`config.mk`:
```
export PLATFORM = asap7
export DESIGN_NAME = pipe_stage_reg
export DESIGN_NICKNAME = d
export VERILOG_FILES = /design/src/rtl/pipe_stage_reg.sv
export SDC_FILE = /design/constraint.sdc
export NUM_CORES = 1
export LEC_CHECK = 0
export ABC_AREA = 1
export BUFFER_PORTS_ARGS = -buffer_cell BUFx4_ASAP7_75t_R
export CAP_MARGIN = 10
export CORE_MARGIN = 1
export CORE_UTILIZATION = 59
export CORNER = WC
export CTS_CLUSTER_DIAMETER = 8
export DETAILED_ROUTE_END_ITERATION = 10
export PLACE_DENSITY_LB_ADDON = 0.1
export SYNTH_ARGS = -nofsm -noshare
export SYNTH_HDL_FRONTEND = slang
export SYNTH_SLANG_ARGS = --single-unit
export TNS_END_PERCENT = 5
```
`constraint.sdc`:
```
# times in ps, capacitances in fF
create_clock -name clk -period 590 [get_ports clk]
set_clock_uncertainty 5 [all_clocks]
set_input_delay 118 -clock clk [delete_from_list [all_inputs] [get_ports clk]]
set_output_delay 118 -clock clk [all_outputs]
set_load 1 [all_outputs]
```
`src/rtl/pipe_stage_reg.sv`:
```
`default_nettype none
// ============================================================================
// Module      : pipe_stage_reg
// Description : Parametrised valid/ready pipeline stage register carrying one
//               opaque control bundle and one opaque data bundle per
//               instruction. A 2-entry arrangement (main + skid) gives full
//               throughput while in_ready is driven from registered state
//               only. Synchronous flush collapses the stage to a zero-control
//               bubble; rst_n clears everything asynchronously.
// Options     : `define PIPE_STATS_EN adds saturating bubble_cnt / flush_cnt
//               statistics outputs.
// Ports       : clk        - rising-edge clock
//               rst_n      - asynchronous active-low reset
//               in_valid   - upstream presents an instruction
//               in_ready   - stage can accept (registered, = !skid valid)
//               in_ctrl    - upstream control bundle (all-zero = no-op)
//               in_data    - upstream data bundle
//               flush      - synchronous kill of all held entries
//               out_valid  - main entry holds a live instruction
//               out_ready  - downstream accepts (low = stall)
//               out_ctrl   - registered control, zero while out_valid=0
//               out_data   - registered data, zero while out_valid=0
//               bubble_cnt - (PIPE_STATS_EN) cycles with out_valid=0
//               flush_cnt  - (PIPE_STATS_EN) cycles with flush=1
// Revision    : 1.0 - initial release
// ============================================================================
module pipe_stage_reg #(
  parameter int DATA_W = 128,
  parameter int CTRL_W = 16,
  parameter int CNT_W  = 16
) (
  input  logic              clk,
  input  logic              rst_n,
  input  logic              in_valid,
  output logic              in_ready,
  input  logic [CTRL_W-1:0] in_ctrl,
  input  logic [DATA_W-1:0] in_data,
  input  logic              flush,
  output logic              out_valid,
  input  logic              out_ready,
  output logic [CTRL_W-1:0] out_ctrl,
  output logic [DATA_W-1:0] out_data
`ifdef PIPE_STATS_EN
  ,
  output logic [CNT_W-1:0]  bubble_cnt,
  output logic [CNT_W-1:0]  flush_cnt
`endif
);

  // Occupancy: EMPTY (nothing held), ONE (main valid), TWO (main + skid).
  typedef enum logic [1:0] {
    S_EMPTY = 2'd0,
    S_ONE   = 2'd1,
    S_TWO   = 2'd2
  } state_e;

  state_e             state_q;
  logic [CTRL_W-1:0]  main_ctrl_q;
  logic [DATA_W-1:0]  main_data_q;
  logic [CTRL_W-1:0]  skid_ctrl_q;
  logic [DATA_W-1:0]  skid_data_q;

  // Both handshake outputs decode registered state only, so there is no
  // combinational path from out_ready to in_ready.
  assign in_ready  = (state_q != S_TWO);
  assign out_valid = (state_q == S_ONE) || (state_q == S_TWO);

  // Main payload registers are kept at zero whenever the entry is invalid,
  // so the outputs are zero during bubbles without extra gating.
  assign out_ctrl  = main_ctrl_q;
  assign out_data  = main_data_q;

  always_ff @(posedge clk or negedge rst_n) begin
    if (!rst_n) begin
      state_q     <= S_EMPTY;
      main_ctrl_q <= '0;
      main_data_q <= '0;
      skid_ctrl_q <= '0;
      skid_data_q <= '0;
    end else if (flush) begin
      // Any same-cycle input is discarded; a same-cycle output transfer has
      // already been consumed downstream, so dropping everything is correct.
      state_q     <= S_EMPTY;
      main_ctrl_q <= '0;
      main_data_q <= '0;
      skid_ctrl_q <= '0;
      skid_data_q <= '0;
    end else begin
      // in_ready is 1 in EMPTY/ONE and out_valid is 1 in ONE/TWO, so the raw
      // valid/ready inputs stand for the transfers in each branch below.
      case (state_q)
        S_EMPTY: begin
          if (in_valid) begin
            main_ctrl_q <= in_ctrl;
            main_data_q <= in_data;
            state_q     <= S_ONE;
          end
        end

        S_ONE: begin
          if (in_valid && out_ready) begin
            main_ctrl_q <= in_ctrl;
            main_data_q <= in_data;
          end else if (in_valid) begin
            // Downstream stalled: park the newcomer behind the main entry.
            skid_ctrl_q <= in_ctrl;
            skid_data_q <= in_data;
            state_q     <= S_TWO;
          end else if (out_ready) begin
            main_ctrl_q <= '0;
            main_data_q <= '0;
            state_q     <= S_EMPTY;
          end
        end

        S_TWO: begin
          if (out_ready) begin
            main_ctrl_q <= skid_ctrl_q;
            main_data_q <= skid_data_q;
            skid_ctrl_q <= '0;
            skid_data_q <= '0;
            state_q     <= S_ONE;
          end
        end

        default: begin
          state_q     <= S_EMPTY;
          main_ctrl_q <= '0;
          main_data_q <= '0;
          skid_ctrl_q <= '0;
          skid_data_q <= '0;
        end
      endcase
    end
  end

`ifdef PIPE_STATS_EN
  // Saturating statistics counters; they stick at all-ones instead of
  // wrapping so a long-running count never reads as small.
  logic [CNT_W-1:0] bubble_cnt_q;
  logic [CNT_W-1:0] flush_cnt_q;

  always_ff @(posedge clk or negedge rst_n) begin
    if (!rst_n) begin
      bubble_cnt_q <= '0;
      flush_cnt_q  <= '0;
    end else begin
      if (!out_valid && (bubble_cnt_q != {CNT_W{1'b1}})) begin
        bubble_cnt_q <= bubble_cnt_q + 1'b1;
      end
      if (flush && (flush_cnt_q != {CNT_W{1'b1}})) begin
        flush_cnt_q <= flush_cnt_q + 1'b1;
      end
    end
  end

  assign bubble_cnt = bubble_cnt_q;
  assign flush_cnt  = flush_cnt_q;
`else
  // CNT_W only sizes the statistics counters, which are absent here.
  logic w_unused_cnt_w;
  assign w_unused_cnt_w = (CNT_W > 0);
`endif

endmodule
`default_nettype wire

```
==> qor.log, run 1 <==
INFO  run_status     run_status=complete, no violations
INFO  synth          netlist_area=266um^2
INFO  drt            wl_m3=3020um
INFO  die            placement_rows=78
INFO  sta            period_share=0.941
INFO  sta            finalHoldViolCount=0
INFO  sta            setup_viol=0
INFO  placed_design  placement.io_buffers=294
INFO  pwr            p_leak=3.29uW
INFO  drt            drtIter0Drc=369
INFO  synth          yosysWarningCount=1
INFO  synth          post_synth.cell_area_avg=0.138um^2
INFO  finish         multi_input_comb_area=123um^2
INFO  critical_path  end_kind=output port
INFO  synth          synth_commonest_cells=OAI21x1_ASAP7_75t_R (722), INVx1_ASAP7_75t_R (436), DFFASRHQNx1_ASAP7_75t_R (290)
INFO  drt            m2_length=1970um
INFO  die            design.portCount=295
INFO  synth          synth_compound_area_frac=0.319
INFO  critical_path  crit-reg2reg-launch=state_q[1]
INFO  global_route   grt_pass1_vias=17,406
INFO  drt            m4WireLength=737um
INFO  die            die_w=23.2um
INFO  pwr            p_per_area=3260mW/mm^2
INFO  synth          synth-seq-cells=290
INFO  die            chipHeight=23.2um
INFO  placed_design  hpwlAfterDp=4120um
INFO  synth          post_synthesis_share_of_cell_area_spent_on_and_or_nand_and_nor_gates=0.142
INFO  drt            drt-vias-per-instance=7.13
INFO  global_route   grt_start_max_net_pins=83
INFO  hold_path      hp-class=in2reg
INFO  synth          synth_flop_cell=DFFASRHQNx1_ASAP7_75t_R
INFO  clocking       maximum_count_of_clock_buffers_along_a_single_path=3
INFO  drt            routed_wire_length_per_instance=2.25um
INFO  clocking       ctsRootBufferMaster=BUFx4_ASAP7_75t_R
INFO  clocking       tritoncts=done
INFO  critical_path  critical_path_source=state_q[1]
INFO  sta            finalCriticalPeriod=555ps
INFO  global_route   grt.total_usage=0.134
INFO  die            fp.dieArea=539um^2
INFO  drt            drt-total-wl=5930um
INFO  synth          yosys.cell_types.count=21
INFO  drt            drt_pass1_iterations=4
INFO  finish         drive_gt1_frac=0.174
INFO  finish         synthToLayoutAreaGrowth=18.9%
INFO  synth          synth_area_leader_cell=DFFASRHQNx1_ASAP7_75t_R
INFO  synth          synth_fa_ha_area_frac=0
INFO  drt            drt_drc_violations_left=0
INFO  sta            fmax=1800MHz
INFO  global_route   grt_pass1_wl=9290um
INFO  clocking       clock_transition_at_the_register_clock_pins_on_the_worst_setup_and_hold_paths_after_cts=24ps
INFO  synth          combinational_family_with_the_most_area_after_synthesis=compound AO/OA/AOI/OAI gates
INFO  hold_path      hp-start=in_data[10]
INFO  synth          number_of_standard_cells_after_synthesis=1,926
INFO  pwr            vdd_ir_drop_max=2250uV
INFO  finish         design.final.nets=2,606
INFO  critical_path  crit_required=467ps
INFO  finish         nFillCells=2,333
INFO  synth          netlist_top_cells_area=DFFASRHQNx1_ASAP7_75t_R (41%), OAI21x1_ASAP7_75t_R (32%), NOR3x1_ASAP7_75t_R (8.8%)
INFO  critical_path  start_kind=flip-flop
INFO  placed_design  finalWeightedCongestion=0.557
INFO  finish         register_area=110um^2
INFO  die            floorplan.initialDensity=0.596
INFO  flow_run       max_cap_violations=0
INFO  synth          synthArstFlopShare=1.00
INFO  sta            final-max-slew-violation-count=0
INFO  pwr            totalPowerFinal=1030uW
INFO  synth          yosysMostFrequentCell=OAI21x1_ASAP7_75t_R
INFO  synth          synth_largest_type_area_fraction=0.414
INFO  finish         antenna_cells=0
INFO  synth          synth_xor_area_frac=0
INFO  global_route   globalRoute.totalOverflow=0
INFO  clocking       total_cts_buffers=37
INFO  critical_path  setup.worst_path.class=reg2out
INFO  critical_path  critical_path_arrival=432ps
INFO  drt            vias=18,764
INFO  sta            worst_pin_slew=308ps
INFO  synth          seq_area_frac_synth=0.414
INFO  drt            antenna_violating_nets_post_route=0
INFO  sta            final.setup.tns=0ps
INFO  clocking       clk_latency=144ps
INFO  clocking       cts.sinks=290
INFO  die            fp.coreArea=446um^2
INFO  sta            grt_setup_unrepaired=false
INFO  critical_path  crit_path_max_fanout=20
INFO  sta            slew_headroom=0.0371
INFO  clocking       htreeDepth=2
-- state kept, by name, indices dropped and copies added (netlist names) --
| name | flops |
|---|---|
| state_q | 2 |
| out_ctrl | 16 |
| skid_data_q | 128 |
| skid_ctrl_q | 16 |
| out_data | 128 |
-- layer usage --
metal,share of wire,vias to the layer above,GRT usage
M5,0.035,0,0.0314
M1,-,6843,-
M3,0.51,1360,0.278
M7,0,-,0
M2,0.33,10350,0.314
M4,0.12,211,0.0323
M6,0,0,0
-- cell type report --
type	instances	share of cell area
tie cells	290	0.0402
well taps	156	0.0144
clock buffers	57	0.0273
clock inverters	1	0.000231
inverters	439	0.0614
flip-flops and latches	290	0.348
repair buffers	364	0.120
multi-input cells	1035	0.388
-- worst max-delay path: stages, from the launching register on --
cell and delay (ps):
DFFASRHQNx1_ASAP7_75t_R 116, INVx6_ASAP7_75t_R 29, NAND2x1_ASAP7_75t_R 31, BUFx12_ASAP7_75t_R 58, BUFx4_ASAP7_75t_R 49
-- cell usage in the layout, fill, tap and decap left out, types with 2 or more instances in the layout --
| master | Yosys | final |
|---|---|---|
| BUFx6f_ASAP7_75t_R | 3 | 23 |
| INVx1_ASAP7_75t_R | 436 | 436 |
| DFFASRHQNx1_ASAP7_75t_R | 290 | 290 |
| BUFx8_ASAP7_75t_R | 0 | 37 |
| BUFx2_ASAP7_75t_R | 121 | 26 |
| NAND3x1_ASAP7_75t_R | 2 | 2 |
| BUFx12_ASAP7_75t_R | 0 | 2 |
| BUFx3_ASAP7_75t_R | 30 | 20 |
| NOR3x1_ASAP7_75t_R | 146 | 146 |
| INVx6_ASAP7_75t_R | 0 | 2 |
| BUFx4_ASAP7_75t_R | 0 | 299 |
| OR2x2_ASAP7_75t_R | 2 | 2 |
| TIEHIx1_ASAP7_75t_R | 1 | 290 |
| NAND2x1_ASAP7_75t_R | 5 | 5 |
| BUFx5_ASAP7_75t_R | 0 | 10 |
| NOR2x1_ASAP7_75t_R | 150 | 150 |
| BUFx10_ASAP7_75t_R | 0 | 4 |
| AOI21x1_ASAP7_75t_R | 2 | 2 |
| INVx3_ASAP7_75t_R | 1 | 2 |
| OA21x2_ASAP7_75t_R | 2 | 2 |
| OAI21x1_ASAP7_75t_R | 722 | 722 |
-- where the power goes --
part	switching [uW]	total, uW	internal, uW
Sequential	13.5	352	338
Clock	161	374	213
Combinational	185	304	117
Total	359	1030	668
-- worst paths after layout --
kind,to,slack [ps],cells after the start
min in group asynchronous,skid_data_q[63],27,3
worst min-delay path,skid_data_q[10],14,3
worst min register to register,out_data[10],89,3
worst max-delay path,in_ready,35,4
worst max register to register,out_data[24],47,6
max in group asynchronous,out_data[99],361,4
-- per-stage QoR --
stage / std cells / utilization / hold WS (ps) / cell area (um^2) / setup slack [ps]
3_3_place_gp: 2568 / 0.687 / 89.3 / 306 / 53.9
5_1_grt: 2632 / 0.708 / 0.680 / 316 / 9.20
6_report: 2632 / 0.708 / 14.3 / 316 / 35.1
2_1_floorplan: 2215 / - / 84.8 / 278 / 136
4_1_cts: 2630 / 0.708 / 0.0253 / 315 / 11.5
3_5_place_dp: 2568 / 0.687 / 90.1 / 306 / 47.4
-- timing repair --
action,CTS,global route
hold buffers,2,1
setup endpoints to repair,1,1
resized for setup,2,1
gates cloned,0,1
hold endpoints to repair,78,9
setup buffers,2,0
-- cell families after synthesis --
group / after synthesis
other cells: 1
buf+inv: 600
simple gates: 308
flops: 290
compound gates: 727
Note: power is estimated with default switching activity, not from simulation.
==> inputs of run 2 (changes only) <==
--- a/config.mk
+++ b/config.mk
@@ -13,6 +13,7 @@
 export CORNER = WC
 export CTS_CLUSTER_DIAMETER = 8
 export DETAILED_ROUTE_END_ITERATION = 10
+export GPL_TIMING_DRIVEN = 0
 export PLACE_DENSITY_LB_ADDON = 0.1
 export SYNTH_ARGS = -nofsm -noshare
 export SYNTH_HDL_FRONTEND = slang
==> qor.log, run 2 (synthesized netlist as in run 1, its figures left out) <==
INFO  critical_path  critPathMaxStageDelay=94ps [-23 ps]
INFO  clocking       maximum_count_of_clock_buffers_along_a_single_path=3 [unchanged]
INFO  pwr            p_leak=3.45uW [+4.9%]
INFO  sta            finalCriticalPeriod=560ps [+5.12 ps]
INFO  clocking       ctsRootBufferMaster=BUFx4_ASAP7_75t_R
INFO  critical_path  end_kind=output port
INFO  critical_path  critical_path.top_delay_family=buffers and inverters
INFO  finish         drive_gt1_frac=0.206 [+0.0318]
INFO  critical_path  start_kind=flip-flop
INFO  drt            drtIter0Drc=294 [-20%]
INFO  sta            final.setup.tns=0ps [unchanged]
INFO  clocking       clk_latency=143ps [-2 ps]
INFO  drt            drt-vias-per-instance=6.77 [-5.0%]
INFO  drt            routed_wire_length_per_instance=2.08um [-7.6%]
INFO  sta            slew_headroom=0.471 [+0.434]
INFO  drt            drt_pass1_iterations=4 [unchanged]
INFO  die            placement_rows=78 [unchanged]
INFO  placed_design  placement.io_buffers=292 [-0.68%]
INFO  finish         most-common-layout-cells=OAI21x1_ASAP7_75t_R (722), INVx1_ASAP7_75t_R (436), BUFx4_ASAP7_75t_R (296), DFFASRHQNx1_ASAP7_75t_R (290), TIEHIx1_ASAP7_75t_R (290)
INFO  critical_path  timing.critical_path.cells=BUFx6f, NAND2x1, BUFx6f, BUFx10, BUFx4
INFO  critical_path  cp.depth=5 [+1]
INFO  finish         synthToLayoutAreaGrowth=21.9%
INFO  drt            antenna_violating_nets_post_route=0 [unchanged]
INFO  clocking       tritoncts=done
INFO  global_route   grt.total_usage=0.131 [-0.00293]
INFO  finish         layout_commonest_cell=OAI21x1_ASAP7_75t_R
INFO  finish         design.final.nets=2,706 [+3.8%]
INFO  sta            hold_slack=15.4ps [+1.14 ps]
INFO  drt            drt-total-wl=5690um [-4.1%]
INFO  finish         nFillCells=2,336 [+0.13%]
INFO  die            design.portCount=295 [unchanged]
INFO  sta            period_share=0.949 [+0.00867]
INFO  clocking       total_cts_buffers=37 [unchanged]
INFO  placed_design  hpwlAfterDp=4390um [+6.6%]
INFO  critical_path  crit_path_max_fanout=19 [-5.0%]
INFO  global_route   grt_pass1_vias=17,733 [+1.9%]
INFO  finish         antenna_cells=0 [unchanged]
INFO  sta            grt_setup_unrepaired=false
INFO  flow_run       max_cap_violations=0 [unchanged]
INFO  die            die_w=23.2um [unchanged]
INFO  sta            final-max-slew-violation-count=0 [unchanged]
INFO  finish         fin_area=324um^2 [+2.5%]
INFO  critical_path  cpMaxStageDelayCell=DFFASRHQNx1_ASAP7_75t_R
INFO  sta            finalHoldViolCount=0 [unchanged]
INFO  global_route   grt_pass1_wl=9140um [-1.5%]
INFO  die            chipHeight=23.2um [unchanged]
INFO  clocking       cts.sinks=290 [unchanged]
INFO  die            fp.coreArea=446um^2 [unchanged]
INFO  hold_path      hp-class=in2reg
INFO  critical_path  reg2regPathDepth=8 [+2]
INFO  pwr            vdd_ir_drop_max=2160uV [-4.0%]
INFO  placed_design  finalWeightedCongestion=0.578 [+3.8%]
INFO  drt            drt_drc_violations_left=0 [unchanged]
INFO  die            floorplan.initialDensity=0.596 [unchanged]
INFO  sta            fmax=1790MHz [-0.91%]
INFO  global_route   grt_start_max_net_pins=92 [+11%]
INFO  critical_path  crit_required=467ps [about the same]
INFO  critical_path  critical_path_buf_inv_count=4 [+1]
INFO  placed_design  post_dp_cell_area=314um^2 [+2.6%]
INFO  pwr            p_per_area=3180mW/mm^2 [-2.6%]
INFO  run_status     run_status=complete, no violations
INFO  critical_path  critical_path_arrival=437ps [+5 ps]
INFO  die            fp.dieArea=539um^2 [unchanged]
INFO  critical_path  crit_top_cell=BUFx6f_ASAP7_75t_R
INFO  clocking       htreeDepth=2 [unchanged]
INFO  global_route   globalRoute.totalOverflow=0 [unchanged]
INFO  critical_path  setup.worst_path.class=reg2out
INFO  sta            worst_pin_slew=169ps [-139 ps]
INFO  hold_path      min_delay_path_depth=3 [unchanged]
INFO  sta            setup_viol=0 [unchanged]
INFO  clocking       clock_transition_at_the_register_clock_pins_on_the_worst_setup_and_hold_paths_after_cts=22ps [about the same]
INFO  drt            vias=18,494 [-1.4%]
==> run 2: cell types whose count changed in the layout (fill, tap and decap cells not counted) <==
cell,before,now
BUFx5_ASAP7_75t_R,10,0
INVx6_ASAP7_75t_R,2,0
BUFx3_ASAP7_75t_R,20,28
INVx3_ASAP7_75t_R,2,1
BUFx10_ASAP7_75t_R,4,2
BUFx6f_ASAP7_75t_R,23,4
BUFx4_ASAP7_75t_R,299,296
INVx2_ASAP7_75t_R,0,2
BUFx12f_ASAP7_75t_R,0,8
BUFx8_ASAP7_75t_R,37,40
BUFx12_ASAP7_75t_R,2,0
BUFx24_ASAP7_75t_R,0,4
BUFx2_ASAP7_75t_R,26,139
==> run 2: routing by layer <==
metal / GRT usage / vias to the layer above / wire (um)
M7: 0 / - / 0
M6: 0 / 0 / 0
M5: 0.0329 / 0 / 238
M4: 0.0370 / 228 / 625
M3: 0.277 / 1120 / 2930
M2: 0.293 / 10104 / 1900
M1: - / 7042 / -
==> run 2: final cells by class <==
cell class	instances	area [um^2]	area share
plain buffers	160	13.8	0.0427
clock buffers	57	8.51	0.0263
inverters	439	19.3	0.0595
multi-input cells	1035	123	0.379
flip-flops and latches	290	110	0.340
well taps	156	4.55	0.0141
tie cells	290	12.7	0.0392
repair buffers	304	32.3	0.0998
==> run 2: worst min-delay path, cell delays in order <==
cell                 delay [ps]
BUFx4_ASAP7_75t_R            34
INVx1_ASAP7_75t_R            20
OAI21x1_ASAP7_75t_R          15
==> run 2: final timing paths <==
path	start	endpoint	slack, ps
worst max-delay path	state_q[0]	in_ready	30
worst min-delay path	in_data[100]	skid_data_q[100]	15
worst max register to register	state_q[1]	out_data[70]	65
worst min register to register	out_data[65]	out_data[65]	89
max in group asynchronous	rst_n	out_data[104]	316
min in group asynchronous	rst_n	out_data[64]	20
==> run 2: through the flow <==
stage | util | total power (uW) | setup slack [ps] | std cells
floorplan | - | 566 | 136 | 2215
global placement | 0.701 | 664 | -46.7 | 2663
detailed placement | 0.705 | 671 | 58.0 | 2667
CTS | 0.725 | 1030 | 1.77 | 2725
global route | 0.726 | 1070 | 6.71 | 2731
finish | 0.726 | 1030 | 30.0 | 2731
==> run 2: timing repair <==
action / CTS / global route
hold buffers: 1 / 0
endpoints found under the setup margin: 1 / 1
resized for setup: 6 / 1
endpoints found under the hold margin: 75 / 0
setup buffers: 1 / 6
==> run 2: report_power, final <==
part,internal (uW),total (uW),switching [uW]
logic,124,312,185
registers,338,352,13.3
clock network,209,365,155
total,672,1030,354
